===== config.mk =====
export PLATFORM = ihp-sg13g2
export DESIGN_NAME = pwm_deadband_gen
export DESIGN_NICKNAME = d
export VERILOG_FILES = /design/src/rtl/pwm_deadband_gen.sv
export SDC_FILE = /design/constraint.sdc
export NUM_CORES = 1
export LEC_CHECK = 0
export BUFFER_PORTS_ARGS = -buffer_cell sg13g2_buf_2
export CAP_MARGIN = 20
export CORE_MARGIN = 20
export CORE_UTILIZATION = 50
export CTS_BUF_LIST = sg13g2_buf_8 sg13g2_buf_16
export CTS_CLUSTER_DIAMETER = 200
export CTS_CLUSTER_SIZE = 6
export DETAILED_ROUTE_END_ITERATION = 6
export PLACE_DENSITY = 0.79
export SYNTH_ARGS = -nofsm -noshare
export SYNTH_HDL_FRONTEND = slang
export SYNTH_SLANG_ARGS = --single-unit

===== constraint.sdc =====
create_clock -name HCLK -period 1.38 [get_ports HCLK]
set_input_delay 0.138 -clock HCLK [delete_from_list [all_inputs] [get_ports HCLK]]
set_output_delay 0.138 -clock HCLK [all_outputs]
set_load 0.05 [all_outputs]

===== src/rtl/pwm_deadband_gen.sv =====
// pwm_deadband_gen: turns one PWM waveform into a non-overlapping
// high-side/low-side gate-drive pair. A programmable dead time is inserted
// at every transition. A latched fault forces both outputs low, and
// high-side pulses are counted for software.
module pwm_deadband_gen #(
    parameter int DT_WIDTH   = 8,
    parameter int PCNT_WIDTH = 16
) (
    input  logic                  HCLK,
    input  logic                  HRESETn,
    input  logic                  pwm_in,
    input  logic                  enable,
    input  logic [DT_WIDTH-1:0]   dt_cycles,
    input  logic                  fault_in,
    input  logic                  fault_clr,
    output logic                  out_hi,
    output logic                  out_lo,
    output logic                  fault_flag,
    output logic [2:0]            state_o,
    output logic [PCNT_WIDTH-1:0] pulse_cnt
);

    typedef enum logic [2:0] {
        ST_OFF    = 3'd0,
        ST_DEAD_R = 3'd1,
        ST_HI     = 3'd2,
        ST_DEAD_F = 3'd3,
        ST_LO     = 3'd4,
        ST_FAULT  = 3'd5
    } state_t;

    state_t              state;
    state_t              state_nxt;
    logic                pwm_q;
    logic [DT_WIDTH-1:0] dead_cnt;
    logic [DT_WIDTH-1:0] dead_len;
    logic                dead_done;
    logic                in_dead;
    logic                enter_dead;
    logic                enter_hi;
    logic                out_hi_d;
    logic                out_lo_d;
    logic                fault_flag_d;

    // A programmed dead time of zero still gives one cycle of both-low.
    assign dead_len   = (dt_cycles == '0) ? DT_WIDTH'(1) : dt_cycles;
    // The counter is loaded with D on entry, so the last dead cycle sees 1.
    assign dead_done  = (dead_cnt <= DT_WIDTH'(1));
    assign in_dead    = (state == ST_DEAD_R) || (state == ST_DEAD_F);
    assign enter_dead = ((state_nxt == ST_DEAD_R) || (state_nxt == ST_DEAD_F))
                        && (state_nxt != state);
    assign enter_hi   = (state_nxt == ST_HI) && (state != ST_HI);
    assign state_o    = state;

    // Input stage and state register; the FSM only ever sees pwm_q.
    always_ff @(posedge HCLK) begin
        // NOTE: sequential state uses non-blocking assignments so every
        // register samples pre-edge values regardless of statement order.
        if (!HRESETn) begin
            pwm_q <= 1'b0;
            state <= ST_OFF;
        end else begin
            pwm_q <= pwm_in;
            state <= state_nxt;
        end
    end

    // Next-state logic, highest-priority condition first.
    always_comb begin
        // NOTE: default first so no path through the case leaves state_nxt
        // unassigned, which would otherwise infer a latch.
        state_nxt = state;
        if (fault_in) begin
            state_nxt = ST_FAULT;
        end else if (state == ST_FAULT) begin
            if (fault_clr) state_nxt = ST_OFF;
        end else if (!enable) begin
            state_nxt = ST_OFF;
        end else begin
            unique case (state)
                ST_OFF:    state_nxt = pwm_q ? ST_DEAD_R : ST_DEAD_F;
                ST_LO:     if (pwm_q)  state_nxt = ST_DEAD_R;
                ST_HI:     if (!pwm_q) state_nxt = ST_DEAD_F;
                // A pulse that ends inside the dead time is swallowed.
                ST_DEAD_R: if (!pwm_q)        state_nxt = ST_LO;
                           else if (dead_done) state_nxt = ST_HI;
                ST_DEAD_F: if (pwm_q)          state_nxt = ST_HI;
                           else if (dead_done) state_nxt = ST_LO;
                default:   state_nxt = ST_OFF;
            endcase
        end
    end

    // Output decode from the next state, so registered outputs track state.
    always_comb begin
        out_hi_d     = (state_nxt == ST_HI);
        out_lo_d     = (state_nxt == ST_LO);
        fault_flag_d = (state_nxt == ST_FAULT);
    end

    // Dead-time down-counter; dt_cycles is only sampled on entry.
    always_ff @(posedge HCLK) begin
        if (!HRESETn) begin
            dead_cnt <= '0;
        end else if (enter_dead) begin
            dead_cnt <= dead_len;
        end else if (in_dead && (dead_cnt != '0)) begin
            dead_cnt <= dead_cnt - DT_WIDTH'(1);
        end
    end

    // Registered outputs and the wrapping HI-entry pulse counter.
    always_ff @(posedge HCLK) begin
        if (!HRESETn) begin
            out_hi     <= 1'b0;
            out_lo     <= 1'b0;
            fault_flag <= 1'b0;
            pulse_cnt  <= '0;
        end else begin
            out_hi     <= out_hi_d;
            out_lo     <= out_lo_d;
            fault_flag <= fault_flag_d;
            if (enter_hi) pulse_cnt <= pulse_cnt + PCNT_WIDTH'(1);
        end
    end

endmodule


# Yosys cells after proc, flatten, opt, wreduce, memory -nomap -nowiden

Index checks and enable logic that the tools add are counted.

Flip-flop bits (word level): 31
Output and inout port bits: 22

Add/sub/neg operators: 2
Order comparisons: 1
Eq/ne operators: 12
Multiplexer cells: 15
Reduce and logical (&&, ||, !) cells: 9

Operators with widths:

| kind                    | count |
|---|---|
| $mux W3                 | 10 |
| $mux W8                 | 3 |
| $add A16 B1 Y16 const B | 1 |
| $pmux W3 S5             | 1 |
| $eq A3 B2 Y1 const B    | 4 |
| $eq A3 B3 Y1 const B    | 4 |
| $le A8 B1 Y1 const B    | 1 |
| $logic_not A8 Y1        | 1 |
| $reduce_bool A8 Y1      | 1 |
| $sub A8 B1 Y8 const B   | 1 |
| $eq A3 B1 Y1 const B    | 2 |
| $logic_and A1 B1 Y1     | 3 |
| $logic_not A3 Y1        | 1 |
| $ne A3 B2 Y1 const B    | 1 |
| $ne A3 B3 Y1            | 1 |
| $logic_or A1 B1 Y1      | 2 |
| $mux W2                 | 1 |
| $reduce_bool A2 Y1      | 1 |

# Logic depth before layout (Yosys ltp)

Gate-level depths: netlist (run 1).

Depth in word-level cells: 11
Mapped depth: 9
Gate-level depth less buffers: 6

# Least setup slack after synthesis (run 1)

Ideal clock, no wire load.

Kind: reg-to-reg
From: register state[2], in the netlist state_o[2]
To: register dead_cnt[6]
Arrival time: 1,335 ps
Data required time: 1,254 ps
Slack: -81 ps
Cell stages (with the launch flop): 9
Path buffers: 2
Period minus slack after synthesis: 1,461 ps
Path through: dfrbpq_1 -> nand2b_1 -> buf_8 -> nor3_1 -> a221oi_1 -> nand3_1 -> buf_4 -> and2_1 -> nor3_2

Word-level cells in the longest chain between the ends: 10

RTL lines:

| element                                              | line   | text |
|---|---|---|
| start, declared                                      | 32     | `state_t state;` |
| start signal, assigned                               | 64     | `state <= state_nxt;` |
| $mux W3, on equally long branches                    | 88, 86 |  |
| $mux W3, on equally long branches                    | 87, 85 |  |
| $pmux W3 S5                                          | 80     | `unique case (state)` |
| $mux W3                                              | 77     | `end else if (!enable) begin` |
| $mux W3                                              | 75     | `end else if (state == ST_FAULT) begin` |
| $mux W3                                              | 73     | `if (fault_in) begin` |
| $eq A3 B1 Y1 / $eq A3 B2 Y1 (equally long branches)  | 50     | `assign enter_dead = ((state_nxt == ST_DEAD_R) \|\| (state_nxt == ST_DEAD_F))` |
| $logic_or A1 B1 Y1                                   | 50     |  |
| $logic_and A1 B1 Y1                                  | 51     | `&& (state_nxt != state);` |
| $mux W8 / $reduce_bool A2 Y1 (equally long branches) | -      |  |
| end signal, assigned                                 | 106    | `dead_cnt <= dead_len;` |
| end signal, assigned                                 | 108    | `dead_cnt <= dead_cnt - DT_WIDTH'(1);` |
| end, declared                                        | 35     | `logic [DT_WIDTH-1:0] dead_cnt;` |

Several ways; a longest one is shown, not always the timed one.
A chain may end at the register's enable or synchronous reset.

# Worst setup path after layout (run 1)

From: register dead_cnt[6]
To: register pulse_cnt[12]

Word-level cells in the longest chain between the ends: 9

RTL lines:

| element                           | line   | text |
|---|---|---|
| $le A8 B1 Y1 (*)                  | 48     | `assign dead_done = (dead_cnt <= DT_WIDTH'(1));` |
| $mux W3, on equally long branches | 88, 86 |  |
| $mux W3, on equally long branches | 87, 85 |  |
| $pmux W3 S5 (*)                   | 80     |  |
| $mux W3 (*)                       | 77     |  |
| $mux W3 (*)                       | 75     |  |
| $mux W3 (*)                       | 73     |  |
| $eq A3 B2 Y1 (*)                  | 52     | `assign enter_hi = (state_nxt == ST_HI) && (state != ST_HI);` |
| $logic_and A1 B1 Y1 (*)           | 52     |  |
| end signal, assigned              | 123    | `if (enter_hi) pulse_cnt <= pulse_cnt + PCNT_WIDTH'(1);` |
| end, declared                     | 20     | `output logic [PCNT_WIDTH-1:0] pulse_cnt` |

Every way passes the cells marked *; elsewhere a longest branch is shown, timed or not.

==> impl_metrics.yaml, run 1 <==
route:
  routedWlPerCell_um: 21.2
  drt-initial-drc-count: 62
  antenna_left: 0
  via_count: 1730
  via_per_inst: 5.51
  metal2Wirelength_um: 3770
  wl_metal3_um: 2660
  wl_um: 6670
  dr.pass1.iters: 4
  route.metal4.wl_um: 232
  drc_errors: 0
min_path:
  hp-class: "input port to flip-flop"
  min_from: "pwm_in"
  min_to: "pwm_q$_SDFF_PN0_"
  holdPathStages: 2
final_layout:
  fin_nets: 323
  nFillCells: 264
  final_common_cell: "buf_2"
  final_cell_mix: "buf_2 (43), buf_1 (32), tiehi (31)"
  drive_above_1_share: 0.296
  layout-area-overhead-vs-synth_pct: 35.9
  n_antenna_cell: 0
  finalInstanceArea_um2: 4480
sta:
  finalHoldViolCount: 0
  worst_pin_slew_ns: 0.241
  max_slew_margin: 0.904
  clock.fmax_ghz: 0.730
  rsz0062_at_grt: "true"
  period_share: 0.992
  setup_viol: 0
  setup_slack_ns: 0.0108
  tns_ns: 0
  drv_fanout: 0
  min_period_ns: 1.37
  slew_violations: 0
  skew_ns: 0.00355
global_route:
  grt_remaining_overflow: 0
  antenna_found_initial: 0
  grt_start_max_net_pins: 9
  grt_pass1_wl_um: 10100
  grt_pass1_vias: 1722
  globalRouteTotalUtil: 0.0630
synthesis:
  ys_top_cells_by_area: "dfrbpq_1 (46%), xnor2_1 (7.9%), nor2_1 (5.9%), nor3_1 (5.5%), nor4_1 (3.6%)"
  synth_area_um2: 3300
  yosys.cell_types.count: 32
  synthCells: 198
  ys_warn_count: 1
  ys.flop_type: "dfrbpq_1"
  ys_ff_latch: 31
  yosysSeqAreaShare: 0.460
  synth_area_leader_cell: "dfrbpq_1"
  syn_avg_cell_area_um2: 16.7
  synth_top_cell_area_share: 0.460
clock_network:
  cts_tree: "built"
  ctsHoldBuffers: 0
  cts_buffer_depth: 2
  cts_max_level: 3
  cts-root-buf: "buf_8"
  cts_sinks: 31
  clk_latency_ns: 0.17
  cts_buffers: 9
  path_clk_slew_ns: 0.03
power:
  power_density_nw_per_um2: 536
  p_leak_nw: 131
  ir_drop_v: 0.00535
floorplan:
  die_w_um: 121
  num_rows: 20
  dieArea_um2: 14700
  fp.dieH_um: 121
  nWellTaps: 0
  start_util: 0.541
  core_area_um2: 6100
  num_io_pins: 36
setup_path:
  crit_path_start: "dead_cnt[6]$_SDFFE_PN0P_"
  cpMostUsedCell: "nor4_2"
  startpoint_type: "flip-flop"
  cp_max_fo: 8
  critPathCaptureType: "flip-flop"
  max_stage_delay_ns: 0.20
  cp.required_ns: 1.42
  ff2ff_setup_slack_ns: 0.01
  worst_r2r_path_depth: 8
  critical_path_arrival_ns: 1.41
  r2r-start: "dead_cnt[6]$_SDFFE_PN0P_"
  worstSetupPathType: "flip-flop to flip-flop"
  reg2reg_to: "pulse_cnt[12]$_SDFFE_PN0P_"
  critPathSlowestCell: "nor4_2"
  path_cells: "nor4_2 -> a221oi_1 -> nand3b_1 -> buf_1 -> buf_4 -> nor4_2 -> xnor2_1 -> nor2_1"
placement:
  dp.final_hpwl_um: 4870
  port_buffers: 35
  placement.cell_area_um2: 3920
  pre_cts_slack_ns: -0.123
  place.gp.congestion: 0.499
run:
  maxCapViolations: 0
run_status:
  status: "finished clean"
==> metrics by stage <==
step | instances | power (mW) | hold slack, ns | util
after floorplan | 228 | 1.51 | 0.225 | -
after global placement | 285 | 1.58 | 0.308 | 0.643
final | 314 | 2.40 | 0.139 | 0.735
after CTS | 306 | 2.36 | 0.136 | 0.695
after global routing | 314 | 2.49 | 0.132 | 0.735
after detailed placement | 285 | 1.59 | 0.315 | 0.643
==> worst max path at each step <==
stage                                 end  slack [ns]  cells after the start
2_1_floorplan    dead_cnt[6]$_SDFFE_PN0P_      -0.008                      8
3_3_place_gp    pulse_cnt[9]$_SDFFE_PN0P_       -0.09                      8
3_5_place_dp   pulse_cnt[10]$_SDFFE_PN0P_       -0.12                      8
4_1_cts        pulse_cnt[15]$_SDFFE_PN0P_       -0.03                      8
5_1_grt         pulse_cnt[1]$_SDFFE_PN0P_        -0.1                      9
6_report       pulse_cnt[12]$_SDFFE_PN0P_        0.01                      8
==> critical path, delay by kind of cell (launching register included) <==
| family | cells | cell delay [ns] |
|---|---|---|
| and+or+nand+nor | 4 | 0.57 |
| buffers and inverters | 2 | 0.21 |
| DFF | 1 | 0.18 |
| AOI/OAI and AO/OA | 1 | 0.17 |
| xor gates and xnor gates | 1 | 0.11 |
==> logic make-up after synthesis <==
group / Yosys count / synth area share
flops: 31 / 0.460
xor+xnor: 20 / 0.0880
buf+inv: 13 / 0.0556
simple gates: 120 / 0.351
other cells: 1 / 0.00220
compound gates: 13 / 0.0429
==> cells in the mapped netlist, types with 4 or more instances <==
master / number
nand2b_1: 8
nor4_1: 11
nand3_1: 8
nand2_1: 9
dfrbpq_1: 31
nor2b_1: 5
nor2_1: 27
nand4_1: 4
xnor2_1: 18
and2_1: 10
a21oi_1: 4
o21ai_1: 4
nor3_2: 4
inv_1: 4
nor3_1: 20
==> per-layer routing <==
layer   vias up  share of wire  GRT usage
Metal2      771           0.57      0.169
Metal1      909              -          -
Metal4        0          0.035   0.000987
Metal5        -              0          0
Metal3       50           0.40     0.0920
==> sequential cells by signal, indices dropped and copies added, names as in the netlist <==
register    count
fault_flag      1
pwm_q           1
pulse_cnt      16
out_lo          1
out_hi          1
state_o         3
dead_cnt        8
==> area by class of cell <==
class | count | area [um^2] | area share
inverters | 4 | 21.8 | 0.00486
clock buffers | 9 | 212 | 0.0473
multi-input cells | 153 | 1740 | 0.388
repair buffers | 79 | 708 | 0.158
flip-flops and latches | 31 | 1540 | 0.343
clock inverters | 7 | 38.1 | 0.00850
tie cells | 31 | 225 | 0.0502
==> power breakdown <==
part           total [mW]  internal (mW)  switching (mW)
Combinational       0.353          0.161           0.192
Clock               0.755          0.492           0.262
Sequential           1.30           1.27          0.0208
Total                2.40           1.93           0.475
==> timing repair <==
action | CTS | global route
pin swaps | 3 | 20
gates resized for setup | 4 | 30
endpoints found under the setup margin | 18 | 24
cloned | 0 | 0
setup buffers | 5 | 8
No activity file was read; power rests on OpenSTA's default activity.
==> run 2, diff against run 1 <==
--- a/config.mk
+++ b/config.mk
@@ -13,6 +13,7 @@
 export CTS_CLUSTER_DIAMETER = 200
 export CTS_CLUSTER_SIZE = 6
 export DETAILED_ROUTE_END_ITERATION = 6
+export HOLD_SLACK_MARGIN = 0.15
 export PLACE_DENSITY = 0.79
 export SYNTH_ARGS = -nofsm -noshare
 export SYNTH_HDL_FRONTEND = slang
==> run 2 against run 1 <==
Against the previous run:
- the run now ends with setup timing unresolved
- core utilization grew 0.33 points
- sequential share of layout area shrank 0.15 points
- global-route usage grew 0.071 points
- power shrank 0.23%
- worst hold slack gained 0.031 ns
- die area is the same
- critical endpoint unchanged
- largest cell class unchanged
==> impl_metrics.yaml, run 2 (synthesis results as in run 1) <==
setup_path:
  worstSetupPathType: "flip-flop to flip-flop"
  cp.required_ns: 1.43
  critical_path_arrival_ns: 1.46
  critPathCaptureType: "flip-flop"
  cp_max_fo: 8
  startpoint_type: "flip-flop"
placement:
  place.gp.congestion: 0.499
  dp.final_hpwl_um: 4870
  pre_cts_slack_ns: -0.123
  port_buffers: 35
  placed_cells: 285
route:
  wl_um: 6680
  drt-initial-drc-count: 70
  antenna_left: 0
  via_count: 1745
  routedWlPerCell_um: 21.2
  via_per_inst: 5.54
  drc_errors: 0
  dr.pass1.iters: 4
clock_network:
  cts_sinks: 31
  cts_buffers: 9
  cts_buffer_depth: 2
  cts_max_level: 3
  cts_tree: "built"
  path_clk_slew_ns: 0.03
  clk_latency_ns: 0.17
  cts-root-buf: "buf_8"
sta:
  skew_ns: 0.00302
  rsz0062_at_grt: "true"
  setup_slack_ns: -0.0336
  min_period_ns: 1.41
  period_share: 1.02
  finalHoldViolCount: 0
  clock.fmax_ghz: 0.707
  whs_ns: 0.170
  setup_viol: 11
  max_slew_margin: 0.901
  slew_violations: 0
  worst_pin_slew_ns: 0.247
  drv_fanout: 0
final_layout:
  drive_above_1_share: 0.292
  n_antenna_cell: 0
  final_common_cell: "buf_2"
  layout-area-overhead-vs-synth_pct: 36.5
  final_cell_mix: "buf_2 (43), tiehi (31), buf_1 (31)"
  regMostFlops: "pulse_cnt"
  fin_nets: 324
  largest_reg_flops: 16
  final-instance-count-excl-fill: 315
floorplan:
  core_area_um2: 6100
  num_rows: 20
  start_util: 0.541
  die_w_um: 121
  fp.dieH_um: 121
  nWellTaps: 0
  dieArea_um2: 14700
  num_io_pins: 36
min_path:
  hp-class: "input port to flip-flop"
global_route:
  antenna_found_initial: 0
  grt_pass1_wl_um: 10200
  globalRouteTotalUtil: 0.0637
  grt_remaining_overflow: 0
  grt_pass1_vias: 1714
  grt_start_max_net_pins: 9
power:
  power_density_nw_per_um2: 532
  ir_drop_v: 0.00803
  p_leak_nw: 130
run_status:
  status: "finished, violations left"
  violations: "setup timing"
run:
  maxCapViolations: 0
-- run 2: cell types whose count changed in the layout (fill, tap and decap cells not counted), sizes merged --
cell	delta
buf	-1
dlygate4sd3	+2
-- run 2: path summary, 6_finish.rpt --
kind                               from                         end  slack [ns]  cells past startpoint
max            dead_cnt[6]$_SDFFE_PN0P_  pulse_cnt[12]$_SDFFE_PN0P_       -0.03                      8
min                        dt_cycles[2]    dead_cnt[2]$_SDFFE_PN0P_        0.17                      3
max reg2reg    dead_cnt[6]$_SDFFE_PN0P_  pulse_cnt[12]$_SDFFE_PN0P_       -0.03                      8
min reg2reg  pulse_cnt[15]$_SDFFE_PN0P_  pulse_cnt[15]$_SDFFE_PN0P_        0.32                      2
-- run 2: repair_timing --
action / 4_1_cts / 5_1_grt
endpoints found under the hold margin: 2 / 0
pin swaps: 3 / 20
gates resized for setup: 4 / 29
setup buffers: 5 / 7
endpoints found under the setup margin: 18 / 24
hold buffers: 2 / 0
-- run 2: power breakdown --
| part | internal [mW] | switching [mW] |
|---|---|---|
| logic | 0.162 | 0.186 |
| clock network | 0.492 | 0.263 |
| registers | 1.27 | 0.0205 |
| total | 1.93 | 0.469 |
-- run 2: layout make-up --
type,instances,area [um^2]
timing repair buffer,80,733
fill,259,1590
clock buffer,9,212
clock inverter,7,38.1
sequential,31,1540
multi-input combinational,153,1730
tie,31,225
inverter,4,21.8
-- run 2: worst max-delay path: stages, from the launching register on --
cell and delay, ns:
dfrbpq_1 0.18, nor4_2 0.20, a221oi_1 0.19, nand3b_1 0.17
buf_1 0.11, buf_4 0.11, nor4_2 0.16, xnor2_1 0.13
nor2_1 0.04
-- run 2: stage by stage --
stage          instance area (um^2)  total power, mW  TNS (ns)   util
4_1_cts                        4270             2.36   -0.0846  0.700
3_3_place_gp                   3920             1.58     -1.20  0.643
5_1_grt                        4500             2.49     -1.66  0.739
3_5_place_dp                   3920             1.59     -1.40  0.643
2_1_floorplan                  3530             1.51  -0.00771      -
6_report                       4500             2.40    -0.140  0.739
-- run 2: metal layers --
| layer | global-route usage | wire, um | vias to the layer above |
|---|---|---|---|
| Metal5 | 0 | 0 | - |
| Metal4 | 0.000987 | 219 | 0 |
| Metal3 | 0.0927 | 2670 | 51 |
| Metal2 | 0.171 | 3790 | 781 |
| Metal1 | - | - | 913 |
==> run 3, diff against run 2 <==
--- a/config.mk
+++ b/config.mk
@@ -15,6 +15,7 @@
 export DETAILED_ROUTE_END_ITERATION = 6
 export HOLD_SLACK_MARGIN = 0.15
 export PLACE_DENSITY = 0.79
+export SKIP_CTS_REPAIR_TIMING = 1
 export SYNTH_ARGS = -nofsm -noshare
 export SYNTH_HDL_FRONTEND = slang
 export SYNTH_SLANG_ARGS = --single-unit
==> run 3 against run 2 <==
Against the previous run:
- worst setup slack lost 0.015 ns
- global-route usage decreased by 0.19 points
- first-iteration DRC count is 13% lower
- wire length up 3.8%
- sequential power is essentially flat
- cell count down 0.63%
- the flow still finishes with violations (setup timing)
- critical path depth decreased by 1
- die area unchanged
- worst hold slack got worse by 0.0021 ns
- largest cell class unchanged
- final area decreased by 0.85%
- core utilization shrank 0.62 points
- via count grew 1.7%
==> impl_metrics.yaml, run 3 (synthesis results as in run 1) <==
run_status:
  status: "finished, violations left"
  violations: "setup timing"
sta:
  whs_ns: 0.168
  period_share: 1.04
  skew_ns: 0.00335
  clock.fmax_ghz: 0.700
  min_period_ns: 1.43
  max_slew_margin: 0.903
  tns_ns: -0.241
  worst_pin_slew_ns: 0.242
  rsz0062_at_grt: "true"
  finalHoldViolCount: 0
  drv_fanout: 0
  slew_violations: 0
  setup_viol: 10
  setup_slack_ns: -0.0487
run:
  maxCapViolations: 0
floorplan:
  dieArea_um2: 14700
  fp.dieH_um: 121
  num_rows: 20
  core_area_um2: 6100
  die_w_um: 121
  start_util: 0.541
  nWellTaps: 0
  num_io_pins: 36
power:
  p_leak_nw: 131
  ir_drop_v: 0.0128
  sw_frac_of_total: 0.198
  p_int_mw: 1.93
  power.switching_uw: 476
  seqPwrFrac: 0.539
  clkPwrFrac: 0.314
  power_density_nw_per_um2: 538
  power_frac_comb: 0.147
clock_network:
  cts-root-buf: "buf_8"
  cts_sinks: 31
  cts_buffer_depth: 2
  cts_buffers: 9
  path_clk_slew_ns: 0.03
  cts_tree: "built"
  clk_latency_ns: 0.17
  cts_max_level: 3
route:
  wl_um: 6930
  drc_errors: 0
  via_count: 1774
  metal2Wirelength_um: 3810
  wl_metal3_um: 2830
  route.metal4.wl_um: 286
  dr.pass1.iters: 4
  routedWlPerCell_um: 22.1
  drt-initial-drc-count: 61
  via_per_inst: 5.67
  antenna_left: 0
final_layout:
  multiInputGateArea_um2: 1710
  regMostFlops: "pulse_cnt"
  fin_nets: 322
  final_common_cell: "buf_2"
  largest_reg_flops: 16
  layout-area-overhead-vs-synth_pct: 35.4
  final_cell_mix: "buf_2 (46), tiehi (31), nor2_1 (27), buf_1 (27), dfrbpq_1 (21)"
  n_antenna_cell: 0
  regArea_um2: 1540
  nFillCells: 264
  fin_util: 0.732
  drive_above_1_share: 0.294
setup_path:
  startpoint_type: "flip-flop"
  critical_path_arrival_ns: 1.48
  r2r-start: "dead_cnt[6]$_SDFFE_PN0P_"
  reg2reg_to: "pulse_cnt[6]$_SDFFE_PN0P_"
  critPathCaptureType: "flip-flop"
  worstSetupPathType: "flip-flop to flip-flop"
  cp.required_ns: 1.43
  worst_r2r_path_depth: 7
  cp_max_fo: 8
  ff2ff_setup_slack_ns: -0.05
min_path:
  hp-class: "input port to flip-flop"
  holdPathStages: 3
  min_to: "dead_cnt[7]$_SDFFE_PN0P_"
  min_from: "dt_cycles[7]"
global_route:
  antenna_found_initial: 0
  globalRouteTotalUtil: 0.0618
  grt_remaining_overflow: 0
  grt_pass1_vias: 1685
  grt_pass1_wl_um: 9850
  grt_start_max_net_pins: 9
placement:
  port_buffers: 35
  pre_cts_slack_ns: -0.123
  dp.final_hpwl_um: 4870
  place.gp.congestion: 0.499
==> run 3: cell types whose count changed in the layout (fill, tap and decap cells not counted), moves of 3 or more <==
cell    delta
nor4_1     +3
nor4_2     -3
buf_1      -4
buf_2      +3
==> run 3: cell type report <==
cell class | instances | share of cell area
inverters | 4 | 0.00488
clock inverters | 7 | 0.00853
repair buffers | 78 | 0.161
tie cells | 31 | 0.0504
multi-input cells | 153 | 0.384
clock buffers | 9 | 0.0475
flip-flops and latches | 31 | 0.344
==> run 3: through the flow <==
step | std cells | instance area (um^2) | power [mW]
after global routing | 313 | 4470 | 2.50
after floorplan | 228 | 3530 | 1.51
final | 313 | 4470 | 2.40
after global placement | 285 | 3920 | 1.58
after CTS | 301 | 4170 | 2.35
after detailed placement | 285 | 3920 | 1.59
==> run 3: routing by layer <==
metal   GRT usage  part of all wire
Metal5          0                 0
Metal4          0             0.041
Metal3     0.0912              0.41
Metal2      0.165              0.55
==> run 3: how the worst max path moves through the flow <==
stage	startpoint	endpoint	cells after the start
after global routing	dead_cnt[6]$_SDFFE_PN0P_	pulse_cnt[13]$_SDFFE_PN0P_	8
after floorplan	state_o[1]$_SDFF_PN0_	dead_cnt[6]$_SDFFE_PN0P_	8
after detailed placement	dead_cnt[1]$_SDFFE_PN0P_	pulse_cnt[10]$_SDFFE_PN0P_	8
after CTS	dead_cnt[2]$_SDFFE_PN0P_	pulse_cnt[10]$_SDFFE_PN0P_	8
final	dead_cnt[6]$_SDFFE_PN0P_	pulse_cnt[6]$_SDFFE_PN0P_	7
after global placement	dead_cnt[1]$_SDFFE_PN0P_	pulse_cnt[9]$_SDFFE_PN0P_	8
==> run 3: power by group through the flow <==
| stage | Sequential [mW] | Clock (mW) | Combinational [mW] |
|---|---|---|---|
| final | 1.29 | 0.756 | 0.354 |
| after floorplan | 1.32 | 0 | 0.189 |
| after global routing | 1.30 | 0.813 | 0.386 |
| after detailed placement | 1.30 | 0 | 0.286 |
| after global placement | 1.30 | 0 | 0.280 |
| after CTS | 1.29 | 0.770 | 0.288 |
==> run 3: worst max-delay path: stages, from the launching register on <==
cell	delay [ns]
dfrbpq_1	0.18
nor4_2	0.20
a221oi_1	0.16
nand3b_1	0.20
buf_2	0.18
nor4_1	0.20
xnor2_1	0.14
nor2_1	0.05
